==> src/rtl/fifo_arb_pkg.sv <==
// Shared types and constants for the FIFO push arbiter and the FIFO it feeds.
package fifo_arb_pkg;

  typedef enum logic [1:0] {
    OPEN     = 2'b00,
    THROTTLE = 2'b01
  } arb_state_e;

  localparam int STAT_W     = 16;
  localparam int FIFO_DEPTH = 32;

endpackage

==> src/rtl/fifo_push_arb_rr_arbiter.sv <==
// Combinational round-robin picker: first active request at or after ptr,
// wrapping modulo NREQ. The pointer register lives in the parent.
module rr_arbiter #(
  parameter int NREQ  = 4,
  parameter int IDX_W = 2
) (
  input  logic [NREQ-1:0]  req,
  input  logic             enable,
  input  logic [IDX_W-1:0] ptr,
  output logic [NREQ-1:0]  gnt,
  output logic [IDX_W-1:0] gnt_idx
);

  logic             found;
  logic [IDX_W-1:0] idx;

  always_comb begin
    gnt     = '0;
    gnt_idx = '0;
    found   = 1'b0;
    idx     = '0;
    for (int k = 0; k < NREQ; k++) begin
      idx = IDX_W'((int'(ptr) + k) % NREQ);
      if (enable && !found && req[idx]) begin
        gnt[idx] = 1'b1;
        gnt_idx  = idx;
        found    = 1'b1;
      end
    end
  end

endmodule

==> src/rtl/fifo_push_arb.sv <==
// Round-robin push arbiter, pop gate and watermark throttle for the shared FIFO.
// Optional per-port grant counters are built when FIFO_PUSH_ARB_STATS_EN is defined.
module fifo_push_arb
  import fifo_arb_pkg::*;
#(
  parameter int NREQ      = 4,
  parameter int WIDTH     = 8,
  parameter int DEPTH     = FIFO_DEPTH,
  parameter int LOG2DEPTH = 5,
  parameter int HI_WM     = 28,
  parameter int LO_WM     = 4
) (
  input  logic                   clk,
  input  logic                   rst,
  input  logic [NREQ-1:0]        req,
  input  logic [NREQ*WIDTH-1:0]  req_data,
  output logic [NREQ-1:0]        gnt,
  input  logic                   pop_req,
  output logic                   pop_ack,
  output logic                   fifo_push,
  output logic                   fifo_pop,
  output logic [WIDTH-1:0]       fifo_datain,
  output logic [LOG2DEPTH:0]     occ,
`ifdef FIFO_PUSH_ARB_STATS_EN
  output logic [NREQ*STAT_W-1:0] grant_cnt,
`endif
  output logic                   throttle
);

  localparam int OCC_W = LOG2DEPTH + 1;
  localparam int IDX_W = (NREQ > 1) ? $clog2(NREQ) : 1;
  localparam logic [OCC_W-1:0] DEPTH_V = OCC_W'(DEPTH);
  localparam logic [OCC_W-1:0] HI_V    = OCC_W'(HI_WM);
  localparam logic [OCC_W-1:0] LO_V    = OCC_W'(LO_WM);

  arb_state_e       state, state_next;
  logic [IDX_W-1:0] ptr, ptr_next, gnt_idx;
  logic [OCC_W-1:0] occ_next;
  logic             grant_en, any_gnt, pop_ok;

  // Shadow occupancy gates grants so push never loops through the FIFO's own flags.
  assign grant_en = !rst && (state == OPEN) && (occ < DEPTH_V);

  rr_arbiter #(
    .NREQ  (NREQ),
    .IDX_W (IDX_W)
  ) u_rr_arbiter (
    .req     (req),
    .enable  (grant_en),
    .ptr     (ptr),
    .gnt     (gnt),
    .gnt_idx (gnt_idx)
  );

  assign any_gnt     = |gnt;
  assign fifo_push   = any_gnt;
  assign fifo_datain = any_gnt ? req_data[gnt_idx*WIDTH +: WIDTH] : '0;
  assign pop_ok      = !rst && pop_req && (occ != '0);
  assign pop_ack     = pop_ok;
  assign fifo_pop    = pop_ok;
  assign throttle    = (state == THROTTLE);
  assign ptr_next    = (gnt_idx == IDX_W'(NREQ - 1)) ? '0 : gnt_idx + 1'b1;

  always_comb begin
    occ_next = occ;
    case ({any_gnt, pop_ok})
      2'b10:   occ_next = occ + 1'b1;
      2'b01:   occ_next = occ - 1'b1;
      default: occ_next = occ;
    endcase
  end

  // Hysteresis decisions look at next occupancy so throttle lines up with occ.
  always_comb begin
    state_next = OPEN;
    case (state)
      OPEN:     state_next = (occ_next >= HI_V) ? THROTTLE : OPEN;
      THROTTLE: state_next = (occ_next <= LO_V) ? OPEN : THROTTLE;
      default:  state_next = OPEN;
    endcase
  end

  always_ff @(posedge clk) begin
    if (rst) begin
      occ   <= '0;
      ptr   <= '0;
      state <= OPEN;
    end else begin
      occ   <= occ_next;
      state <= state_next;
      if (any_gnt) begin
        ptr <= ptr_next;
      end
    end
  end

`ifdef FIFO_PUSH_ARB_STATS_EN
  logic [STAT_W-1:0] cnt_q [NREQ];

  for (genvar i = 0; i < NREQ; i++) begin : g_stats
    always_ff @(posedge clk) begin
      if (rst) begin
        cnt_q[i] <= '0;
      end else if (gnt[i] && (cnt_q[i] != '1)) begin
        cnt_q[i] <= cnt_q[i] + 1'b1;
      end
    end
    assign grant_cnt[i*STAT_W +: STAT_W] = cnt_q[i];
  end
`endif

endmodule

==> config.mk <==
export PLATFORM = ihp-sg13g2
export DESIGN_NAME = fifo_push_arb
export DESIGN_NICKNAME = d
export VERILOG_FILES = /design/src/rtl/fifo_arb_pkg.sv /design/src/rtl/fifo_push_arb_rr_arbiter.sv /design/src/rtl/fifo_push_arb.sv
export SDC_FILE = /design/constraint.sdc
export NUM_CORES = 1
export LEC_CHECK = 0
export ABC_AREA = 1
export BUFFER_PORTS_ARGS = -buffer_cell sg13g2_buf_2
export CAP_MARGIN = 20
export CORE_AREA = 18 18 84 113
export DETAILED_ROUTE_END_ITERATION = 12
export DIE_AREA = 0 0 102 131
export PLACE_DENSITY = 0.68
export SYNTH_ARGS = -nofsm -noshare
export SYNTH_HDL_FRONTEND = slang
export SYNTH_SLANG_ARGS = --single-unit
==> constraint.sdc <==
create_clock -name clk -period 1.9 [get_ports clk]
set_input_delay 0.19 -clock clk [delete_from_list [all_inputs] [get_ports clk]]
set_output_delay 0.19 -clock clk [all_outputs]
set_load 0.01 [all_outputs]
# == After elaboration in Yosys (flattened, before gate mapping) ==
# Index checks and enable logic that the tools add are counted.
# W data, S select, Z words.
# totals
reg_bits,10
inputBits,39
output_inout_bits,22
elab_cells,83
# op_classes
n_addsub,6
order_cmp,11
eq_ne,4
n_shift,1
n_mux,33
bitwise_logic,3
reduce_logical,22
# ops
operator,count
$shiftx A32 B6 Y8,1
$mux W4,4
$logic_and A1 B1 Y1,15
$mux W1,13
$lt A2 B3 Y1 const B,4
$or A4 B4 Y4,3
$pmux W6 S2,1
$mux W2,5
$bmux W1 S2,4
$demux W1 S2,4
$ge A2 B1 Y1 const B,4
$mux W8,1
$add A6 B1 Y6 const B,1
$ge A6 B5 Y1 const B,1
$le A6 B3 Y1 const B,1
$lt A6 B6 Y1 const B,1
$reduce_bool A6 Y1,1
$sub A6 B1 Y6 const B,1
$add A2 B1 Y2 const B,2
$add A2 B2 Y2 const B,2
$eq A2 B1 Y1 const B,2
$eq A2 B2 Y1 const B,2
$logic_not A1 Y1,4
$reduce_or A4 Y1,1
other kinds (2),2

# == Depth between registers and ports, before layout ==
# Gate-level depths: netlist of run 1.
# depth
depth_word,23
mapped_depth,27
mapped_depth_nobuf,26

# == Modules after synthesis ==
# Synthesis of run 1 repeated with hierarchy kept, for this count alone.
# unflattened
cells_unflattened,237
area_unflattened_um2,2447.6
# modules_own_cells
module,n_inst,cells_per_inst,area_per_inst_um2,seq_area_each_um2
fifo_push_arb,1,155,1736.4,440.9
rr_arbiter,1,82,711.2,0.0

# == Worst setup path after synthesis of run 1 ==
# Ideal clock, no wire load.
# synth_path
kind,register -> register
start,reg ptr[0]
end,reg state[0]
setup_ps,117
t_arrival_ps,1741
required_ps,1783
path_slack_ps,42
path_stages_with_launch,26
n_path_buf,2
synth_period_minus_slack_ps,1858
path_cell_list,dfrbpq_1 -> buf_8 -> nor2_1 -> nand2b_1 -> nand2_2 -> nand2_2 -> inv_2 -> nand3_1 -> nand2_1 -> nor2_2 -> nand2_2 -> nor2_2 -> nand3_1 -> buf_8 -> xnor2_1 -> nor2b_2 -> nand2_2 -> nand2_1 -> nand2_2 -> nand2_2 -> nand2_2 -> nand2_2 -> nand2_2 -> nand2_1 -> nand2_1 -> nand2_1
# synth_between
elab_chain_cells,22
elab_cells_between_ends,60
classes_between,add/sub (3); order compare (10); eq/ne (2); mux (27); bitwise (3); reduce/logical (15)
# synth_rtl
item,line,source
"start, declared",fifo_push_arb.sv:37,"logic [IDX_W-1:0] ptr, ptr_next, gnt_idx;"
"start signal, assigned",fifo_push_arb.sv:92,ptr <= ptr_next;
"parallel branches: the longest is 15 deep, another holds $lt A2 B3 Y1",n/a,
$mux W4 (*),fifo_push_arb_rr_arbiter.sv:24,if (enable && !found && req[idx]) begin
via gnt[2],fifo_push_arb.sv:17,"output logic [NREQ-1:0] gnt,"
$reduce_or A4 Y1 (*),fifo_push_arb.sv:55,assign any_gnt = |gnt;
$eq A2 B1 Y1 / $eq A2 B2 Y1 (equally long branches),fifo_push_arb.sv:66,"case ({any_gnt, pop_ok})"
$pmux W6 S2 (*),fifo_push_arb.sv:66,
$le A6 B3 Y1 / $ge A6 B5 Y1 (equally long branches),"fifo_push_arb.sv:78, fifo_push_arb.sv:77",
"$mux W1, on equally long branches","fifo_push_arb.sv:78, fifo_push_arb.sv:77",
$pmux W1 S2 (*),fifo_push_arb.sv:76,case (state)
"end signal, assigned",fifo_push_arb.sv:90,state <= state_next;
"end, declared",fifo_push_arb.sv:36,"arb_state_e state, state_next;"
# Mark *: on every way through the listed nets, which the timed path passes. The select of a mux whose other input is x is not followed.
# A chain may end at the register's enable or synchronous reset.

# == Worst setup path in the final report of run 1 ==
# layout_path
start,reg ptr[0]
end,reg state[0]
# layout_between
elab_chain_cells,22
elab_cells_between_ends,60
classes_between,add/sub (3); order compare (10); eq/ne (2); mux (27); bitwise (3); reduce/logical (15)
# layout_rtl
item,line
"parallel branches: the longest is 15 deep, another holds $lt A2 B3 Y1",n/a
$mux W4 (*),fifo_push_arb_rr_arbiter.sv:24
$reduce_or A4 Y1 (*),fifo_push_arb.sv:55
$eq A2 B1 Y1 / $eq A2 B2 Y1 (equally long branches),fifo_push_arb.sv:66
$pmux W6 S2 (*),fifo_push_arb.sv:66
$le A6 B3 Y1 / $ge A6 B5 Y1 (equally long branches),"fifo_push_arb.sv:78, fifo_push_arb.sv:77"
"$mux W1, on equally long branches","fifo_push_arb.sv:78, fifo_push_arb.sv:77"
$pmux W1 S2 (*),fifo_push_arb.sv:76
# Mark *: on every way between the ends. The select of a mux whose other input is x is not followed.

==> results of run 1 <==
==> cells by family after synthesis <==
logic type / share of synthesized area [%]
AO/OA/AOI/OAI: 17.3
XOR/XNOR: 3.08
buffers and inverters: 11.0
flip-flops: 18.7
multiplexers: 6.16
other: 0.308
AND/OR/NAND/NOR: 43.4
==> layer usage <==
layer	routed length [µm]	GRT usage, %	up-vias
Metal1	-	-	962
Metal2	4120	20.9	736
Metal3	2150	8.25	36
Metal4	192	0	0
Metal5	0	0	-
==> power groups by stage <==
stage | sequential (mW) | clock [mW] | combinational [mW]
final | 0.388 | 0.106 | 1.64
after global routing | 0.394 | 0.118 | 1.81
after CTS | 0.386 | 0.110 | 1.54
after detailed placement | 0.385 | 0 | 1.41
after global placement | 0.383 | 0 | 1.39
after floorplan | 0.386 | 0 | 0.855
==> worst max path at each step <==
stage               depth (start not counted)  slack [ns]  endpoint
floorplan                                  25        0.04  state[0]
global placement                           20       -0.11  state[0]
detailed placement                         20       -0.12  state[0]
CTS                                        21       -0.07  state[0]
global route                               25       -0.28  state[0]
finish                                     24       -0.12  state[0]
==> registers in the layout, summed over array words and instances, names as in the netlist <==
signal	flops
occ	6
ptr	2
state	1
==> what timing repair did <==
item | in CTS | in global routing
resized for setup | 21 | 20
setup buffers | 19 | 5
pin swaps | 8 | 14
endpoints found under the hold margin | 0 | 0
hold buffers | 0 | 0
setup endpoints to repair | 12 | 16
==> metrics by stage <==
step | hold WS [ns] | std cells | TNS [ns] | power [mW] | setup WS (ns)
after floorplan | 0.243 | 217 | 0 | 1.24 | 0.0415
after detailed placement | 0.368 | 325 | -0.200 | 1.79 | -0.123
final | 0.339 | 351 | -0.531 | 2.13 | -0.117
after global routing | 0.373 | 351 | -2.64 | 2.32 | -0.275
after CTS | 0.339 | 348 | -0.190 | 2.04 | -0.0663
after global placement | 0.345 | 325 | -0.148 | 1.78 | -0.108
==> area by class of cell <==
cell class | instances | area (µm²)
Tie cell | 9 | 65.3
Multi-Input combinational cell | 171 | 1710
Fill cell | 368 | 2340
Sequential cell | 9 | 445
Timing Repair Buffer | 137 | 1220
Clock buffer | 3 | 43.5
Inverter | 21 | 147
Clock inverter | 1 | 5.44
==> tightest hold or removal path, stage by stage <==
cell and delay (ns):
buf_2 0.06, buf_1 0.17, a21oi_2 0.05
==> placed cells by master (no fill, tap or decap), types with 2 or more instances in the layout <==
| cell | netlist | layout |
|---|---|---|
| buf_8 | 2 | 5 |
| buf_1 | 4 | 57 |
| mux2_1 | 8 | 8 |
| nor2_2 | 8 | 13 |
| inv_4 | 1 | 2 |
| tiehi | 1 | 9 |
| buf_4 | 0 | 4 |
| nand3_1 | 17 | 17 |
| a21oi_1 | 25 | 23 |
| xnor2_1 | 5 | 5 |
| nand3b_1 | 2 | 2 |
| inv_2 | 3 | 5 |
| nand2_1 | 33 | 27 |
| dfrbpq_1 | 9 | 7 |
| nor2b_2 | 2 | 4 |
| inv_1 | 16 | 14 |
| dfrbpq_2 | 0 | 2 |
| nor2b_1 | 12 | 10 |
| nand2_2 | 17 | 23 |
| nand2b_1 | 5 | 5 |
| o21ai_1 | 14 | 14 |
| nor2_1 | 14 | 9 |
| a21oi_2 | 3 | 5 |
| buf_2 | 0 | 74 |
==> metrics.md, run 1 <==
| Metric | Value |
|---|---|
| Diodes inserted | 0 |
| Post-route core utilization | 60.9% |
| Data arrival time of the critical path | about 2.1 ns |
| Violations in the final reports | negative setup slack |
| Instance count of the mapped netlist | 209 |
| Count of TritonRoute iterations in the first routing pass | 4 |
| Launch instance of the worst min-delay path | rst |
| Kind of launch point of the worst setup path | flip-flop |
| Final critical-path share of the clock period | 106% |
| Measured slew at the worst slew-check pin | 0.174 ns |
| Die ar. | ~13000 µm² |
| Source-to-sink clock delay at the later pin of the worst-skew pair | 0.17 ns |
| Clk pwr share | 5.0% |
| Synth top area share | a little under a fifth |
| Area of the core region | around 6000 µm² |
| CTS H-Tree Depth | 1 |
| Top FF cell, synth | dfrbpq_1 |
| Setup Viol. Count Final | 12 |
| Hold crit path type | primary input to flip-flop |
| Worst slew margin relative to its limit | 93.1% |
| Worst R2R Setup Slack | -0.12 ns |
| Required time reported for the critical path endpoint | 1.96 ns |
| NumNets Final | roughly 390 |
| Port Buffer Count | 60 |
| Sinks on Clock Net | 9 |
| Number of max-slew violations in the final report | 0 |
| RD Place Congestion | 0.514 |
| First-iteration detailed-routing DRC count | 155 |
| Worst R2R Path Depth | 24 |
| Internal Dissipation | 1.20 mW |
| Area contributors post-synth | dfrbpq_1 19%, nand2_1 10%, a21oi_1 9.6%, nand2_2 7.9%, nand3_1 6.5% |
| Via count of the first global-routing pass | 1685 |
| Number of warning messages in the yosys log | 1 |
| Remaining global-route overflow | 0 |
| Number of rows in the core area | 24 |
| Worst Hold Endpoint | occ[2] |
| Kind of capture point of the worst setup path | flip-flop |
| Slowest stage delay, CP | 0.23 ns |
| Leakage dissipation | 167 nW |
| Critical register-to-register path endpoint | state[0] |
| Clock Tree Buf Depth | 2 |
| Mean instance size in the synthesized netlist | 11.3 µm² |
| Critical Path Most Common Cell | nand2_2 |
| Sequential power share | 18.2% |
| Via Count | 1734 |
| Startpoint of the worst setup timing path | ptr[0] |
| Area added between synthesis and finish | 54.2% |
| Count of antenna-violating nets left after detailed routing | 0 |
| Synthesized cell area | 2360 µm² |
| Clock transition at path regs | 0.04 ns |
| Number of violations of the max-capacitance limit | 0 |
| Switching share of power | a little over two fifths |
| Via/cell ratio | around 5 |
| Max-fanout violation count | 0 |
| Overall track demand over capacity in global routing | around 6.8% |
| Buffer cell driving the clock tree root | buf_4 |
| Number of library cell types mapped by synthesis | 28 |
| Category of the most critical setup path | flip-flop to flip-flop |
| Largest net degree at the start of global routing | 9 |
| Peak supply drop | between 0.005 and 0.006 V |
| Share of post-route cells with drive strength above 1 | 39.6% |
| Placed inst area | between 3000 and 4000 µm² |
| RSZ-0062 raised after global routing | true |
| Setup skew after layout | 0.00243 ns |
| PnR worst setup slack | -0.117 ns |
| Initial Util | 39.5% |
| Combinational share of power | around 77% |
| Crit Path Max Fanout | 7 |
| Share of the yosys chip area belonging to registers | about a fifth |
| Die height | 131 µm |
| Total net switching power | 929 µW |
| Placed wire-length estimate after detailed placement | 5.26 mm |
| CP max stage cell | dfrbpq_2 |
| Number of buffers created by CTS | 3 |
| DRC violations left | 0 |
| Per-cell routed wire length | ~18 µm |
| CTS tree | built |
| Max Clk Rate | just under 500 MHz |
| Power density relative to cell area | 587 nW/µm² |
| Start of the worst register-to-register path | ptr[0] |
| Count of final hold-check violations | 0 |
| Count of buffer and inverter cells on the critical path | 3 |
| Global-route wire length before repair | 10.2 mm |
| Most common cell in the synthesized netlist | nand2_1 |
| Num tapcells | 0 |
| Final critical delay including setup and external delays | 2.02 ns |
| CP delay by family, top | simple AND/OR/NAND/NOR gates |
| Width of the die | 102 µm |
| Top cells by instance count after synthesis | 33 x nand2_1, 25 x a21oi_1, 17 x nand2_2, 17 x nand3_1, 16 x inv_1 |
| Layout Cell Area excl Fill | approximately 3600 µm² |
| Flip-flop and latch count after synthesis | 9 |
| Result of the run | complete, but fails checks |
| Initial antenna violation count | 0 |
| Total Wirelength | 6.47 mm |
| Cell type with the highest aggregate area in the netlist | dfrbpq_1 |
| Boundary Pins | 61 |
| Number of cells on the worst hold path | 3 |
| Cell-by-cell listing of the critical path | buf_8 -> nand2_2 -> nand3_1 -> buf_1 -> and2_2 -> nand3_1 -> nand2_1 -> nor2_2 -> nand2_2 -> a21oi_2 -> nand3_1 -> buf_8 -> xnor2_1 -> nor2b_2 -> nand2_2 -> nand2_1 -> nand2_2 -> nand2_2 -> nand2_2 -> nand2_2 -> nand2_2 -> nand2_1 -> nand2_1 -> nand2_1 |
No activity file was read; power rests on OpenSTA's default activity.
==> run 2: changes to the inputs <==
Settings changed: CORE_AREA 18 18 84 113 to 22 22 90 119, DIE_AREA 0 0 102 131 to 0 0 112 141, PLACE_DENSITY 0.68 to 0.66, SYNTH_HIERARCHICAL set to 1.
==> metrics.md, run 2 <==
| Metric | Value |
|---|---|
| Start of the worst register-to-register path | ptr[0] |
| DRC violations left | 0 |
| Startpoint of the worst setup timing path | ptr[0] |
| Area added between synthesis and finish | 64.8% |
| Via Count | 2051 |
| Num tapcells | 0 |
| Top FF cell, synth | dfrbpq_1 |
| Clock Tree Buf Depth | 2 |
| Instance count of the mapped netlist | 237 |
| Final critical-path share of the clock period | 119% |
| Sinks on Clock Net | 9 |
| Source-to-sink clock delay at the later pin of the worst-skew pair | 0.17 ns |
| RSZ-0062 raised after global routing | true |
| Count of final hold-check violations | 0 |
| CTS hold repair buffers | 0 |
| Launch instance of the worst min-delay path | rst |
| Area contributors post-synth | dfrbpq_1 18%, nand2_1 13%, a21oi_1 10%, nand3_1 8.9%, nand2b_1 7.0% |
| Category of the most critical setup path | flip-flop to flip-flop |
| Commonest non-fill, non-tap cell in the layout | buf_1 |
| Global-route wire length before repair | between 10 and 15 mm |
| Data arrival time of the critical path | 2.33 ns |
| Diodes inserted | 0 |
| Kind of launch point of the worst setup path | flip-flop |
| Hold crit path type | primary input to flip-flop |
| NumNets Final | 443 |
| Top cells by instance count after synthesis | 44 x nand2_1, 29 x inv_1, 27 x a21oi_1 |
| Worst slew margin relative to its limit | 92.8% |
| Violations in the final reports | negative setup slack |
| Port Buffer Count | 60 |
| Count of TritonRoute iterations in the first routing pass | 4 |
| Placed wire-length estimate after detailed placement | 6.09 mm |
| Area of the core region | 6400 µm² |
| Initial Util | a little under two fifths |
| Remaining global-route overflow | 0 |
| Number of max-slew violations in the final report | 0 |
| Via count of the first global-routing pass | 1915 |
| Critical Path Most Common Cell | nand2_2 |
| Number of violations of the max-capacitance limit | 0 |
| Die height | 141 µm |
| Number of warning messages in the yosys log | 4 |
| Kind of capture point of the worst setup path | flip-flop |
| Initial antenna violation count | 0 |
| Count of placed standard cells in the final layout, fillers left out | 403 |
| Slowest stage delay, CP | 0.23 ns |
| Count of antenna-violating nets left after detailed routing | 0 |
| Register ranked first by flip-flop count | occ |
| Share of the yosys chip area belonging to registers | 18.0% |
| Max-fanout violation count | 0 |
| PnR worst setup slack | -0.370 ns |
| Die ar. | 15800 µm² |
| Cells after DPL | 365 |
| Flip-flop and latch count after synthesis | 9 |
| Max Clk Rate | 441 MHz |
| Leading registers by flop count | occ: 6 flops, ptr: 2 flops, state: 1 flops |
| Most common cell in the synthesized netlist | nand2_1 |
| Clock transition at path regs | 0.04 ns |
| Cell type with the highest aggregate area in the netlist | dfrbpq_1 |
| Number of rows in the core area | 25 |
| Highest-count cells in the layout ignoring fill and taps | 85 x buf_1, 71 x buf_2, 29 x nand2_1 |
| Total Wirelength | 7.77 mm |
| Boundary Pins | 61 |
| Filler cells | between 300 and 400 |
| CP max stage cell | dfrbpq_2 |
| Final critical delay including setup and external delays | ~2.3 ns |
| CTS tree | built |
| Share of post-route cells with drive strength above 1 | 34.5% |
| Measured slew at the worst slew-check pin | approximately 0.18 ns |
| Setup skew after layout | 0.00101 ns |
| Per-cell routed wire length | 19.3 µm |
| Crit Path Max Fanout | 7 |
| Cell-by-cell listing of the critical path | buf_2 -> nand2_1 -> nand2_1 -> nand2_2 -> nand2_2 -> buf_1 -> nand3_1 -> nand2_1 -> nor2_1 -> nand2_2 -> nor2_2 -> and2_1 -> nand3_1 -> buf_2 -> buf_1 -> nand2_2 -> nand3_1 -> nor2b_2 -> buf_1 -> nor2b_1 -> xor2_1 -> a21oi_2 -> nand2_1 -> nand2_2 |
| Setup Viol. Count Final | 14 |
| Number of buffers created by CTS | 3 |
| Mean instance size in the synthesized netlist | 10.3 µm² |
| First-iteration detailed-routing DRC count | 138 |
| CTS H-Tree Depth | 1 |
| Buffer cell driving the clock tree root | buf_4 |
| Synthesized cell area | 2450 µm² |
| Required time reported for the critical path endpoint | 1.96 ns |
| Result of the run | complete, but fails checks |
| Overall track demand over capacity in global routing | 6.67% |
| Via/cell ratio | 5.09 |
| Width of the die | 112 µm |
| Flip-flop count of the largest register, all copies and words added | 6 |
| Number of library cell types mapped by synthesis | 28 |
| RD Place Congestion | 0.544 |
| Synth top area share | 18.0% |
| Largest net degree at the start of global routing | 9 |
[run 2: repair_timing]
action | 4_1_cts | 5_1_grt
gates cloned | 0 | 0
pin swaps | 20 | 15
endpoints found under the setup margin | 16 | 18
endpoints found under the hold margin | 0 | 0
setup buffers | 36 | 13
resized for setup | 28 | 21
[run 2: worst max-delay path: cells and delay by family (launching register included)]
kind | cells | cell delay, ns
compound gates | 1 | 0.11
xor+xnor | 1 | 0.12
buf+inv | 5 | 0.48
flops | 1 | 0.23
simple gates | 17 | 1.25
[run 2: layer usage]
layer | routed length (µm) | part of all wire [%] | GRT usage [%] | up-vias
Metal2 | 4640 | 60 | 19.6 | 888
Metal4 | 406 | 5.2 | 0.553 | 0
Metal3 | 2720 | 35 | 8.17 | 60
Metal1 | - | - | - | 1103
Metal5 | 0 | 0 | 0 | -
[run 2: per-stage QoR]
step | utilization (%) | hold slack, ns | worst slack (ns) | TNS (ns) | cell area [µm²]
2_1_floorplan | - | 0.243 | -0.205 | -0.459 | 2520
3_3_place_gp | 54.6 | 0.419 | -0.318 | -1.11 | 3490
3_5_place_dp | 54.6 | 0.429 | -0.370 | -1.44 | 3490
4_1_cts | 61.0 | 0.342 | -0.222 | -2.03 | 3900
5_1_grt | 63.1 | 0.354 | -0.563 | -4.89 | 4030
6_report | 63.1 | 0.343 | -0.370 | -2.09 | 4030
[run 2: final timing paths]
path | to | slack (ns) | cells past startpoint
setup reg to reg | state[0] | -0.37 | 24
setup / recovery | state[0] | -0.37 | 24
hold reg to reg | ptr[1] | 0.47 | 3
hold / removal | occ[4] | 0.34 | 3
[run 2: logic make-up after synthesis]
group	count (synthesis)	synth area share, %
xor+xnor	9	5.34
simple gates	135	48.7
flops	9	18.0
buf+inv	39	11.0
compound gates	44	16.7
other cells	1	0.297
[run 2: area by class of cell]
class | instances | area [µm²] | area share, %
multi-input combinational | 188 | 1880 | 46.5
timing repair buffer | 163 | 1420 | 35.1
sequential | 9 | 446 | 11.1
inverter | 30 | 180 | 4.45
tie | 9 | 65.3 | 1.62
clock buffer | 3 | 43.5 | 1.08
clock inverter | 1 | 5.44 | 0.135
Power of run 2 is left out: the tool's default activity adds up to more than one toggle a clock period on the data nets, which glitch-free logic cannot reach.
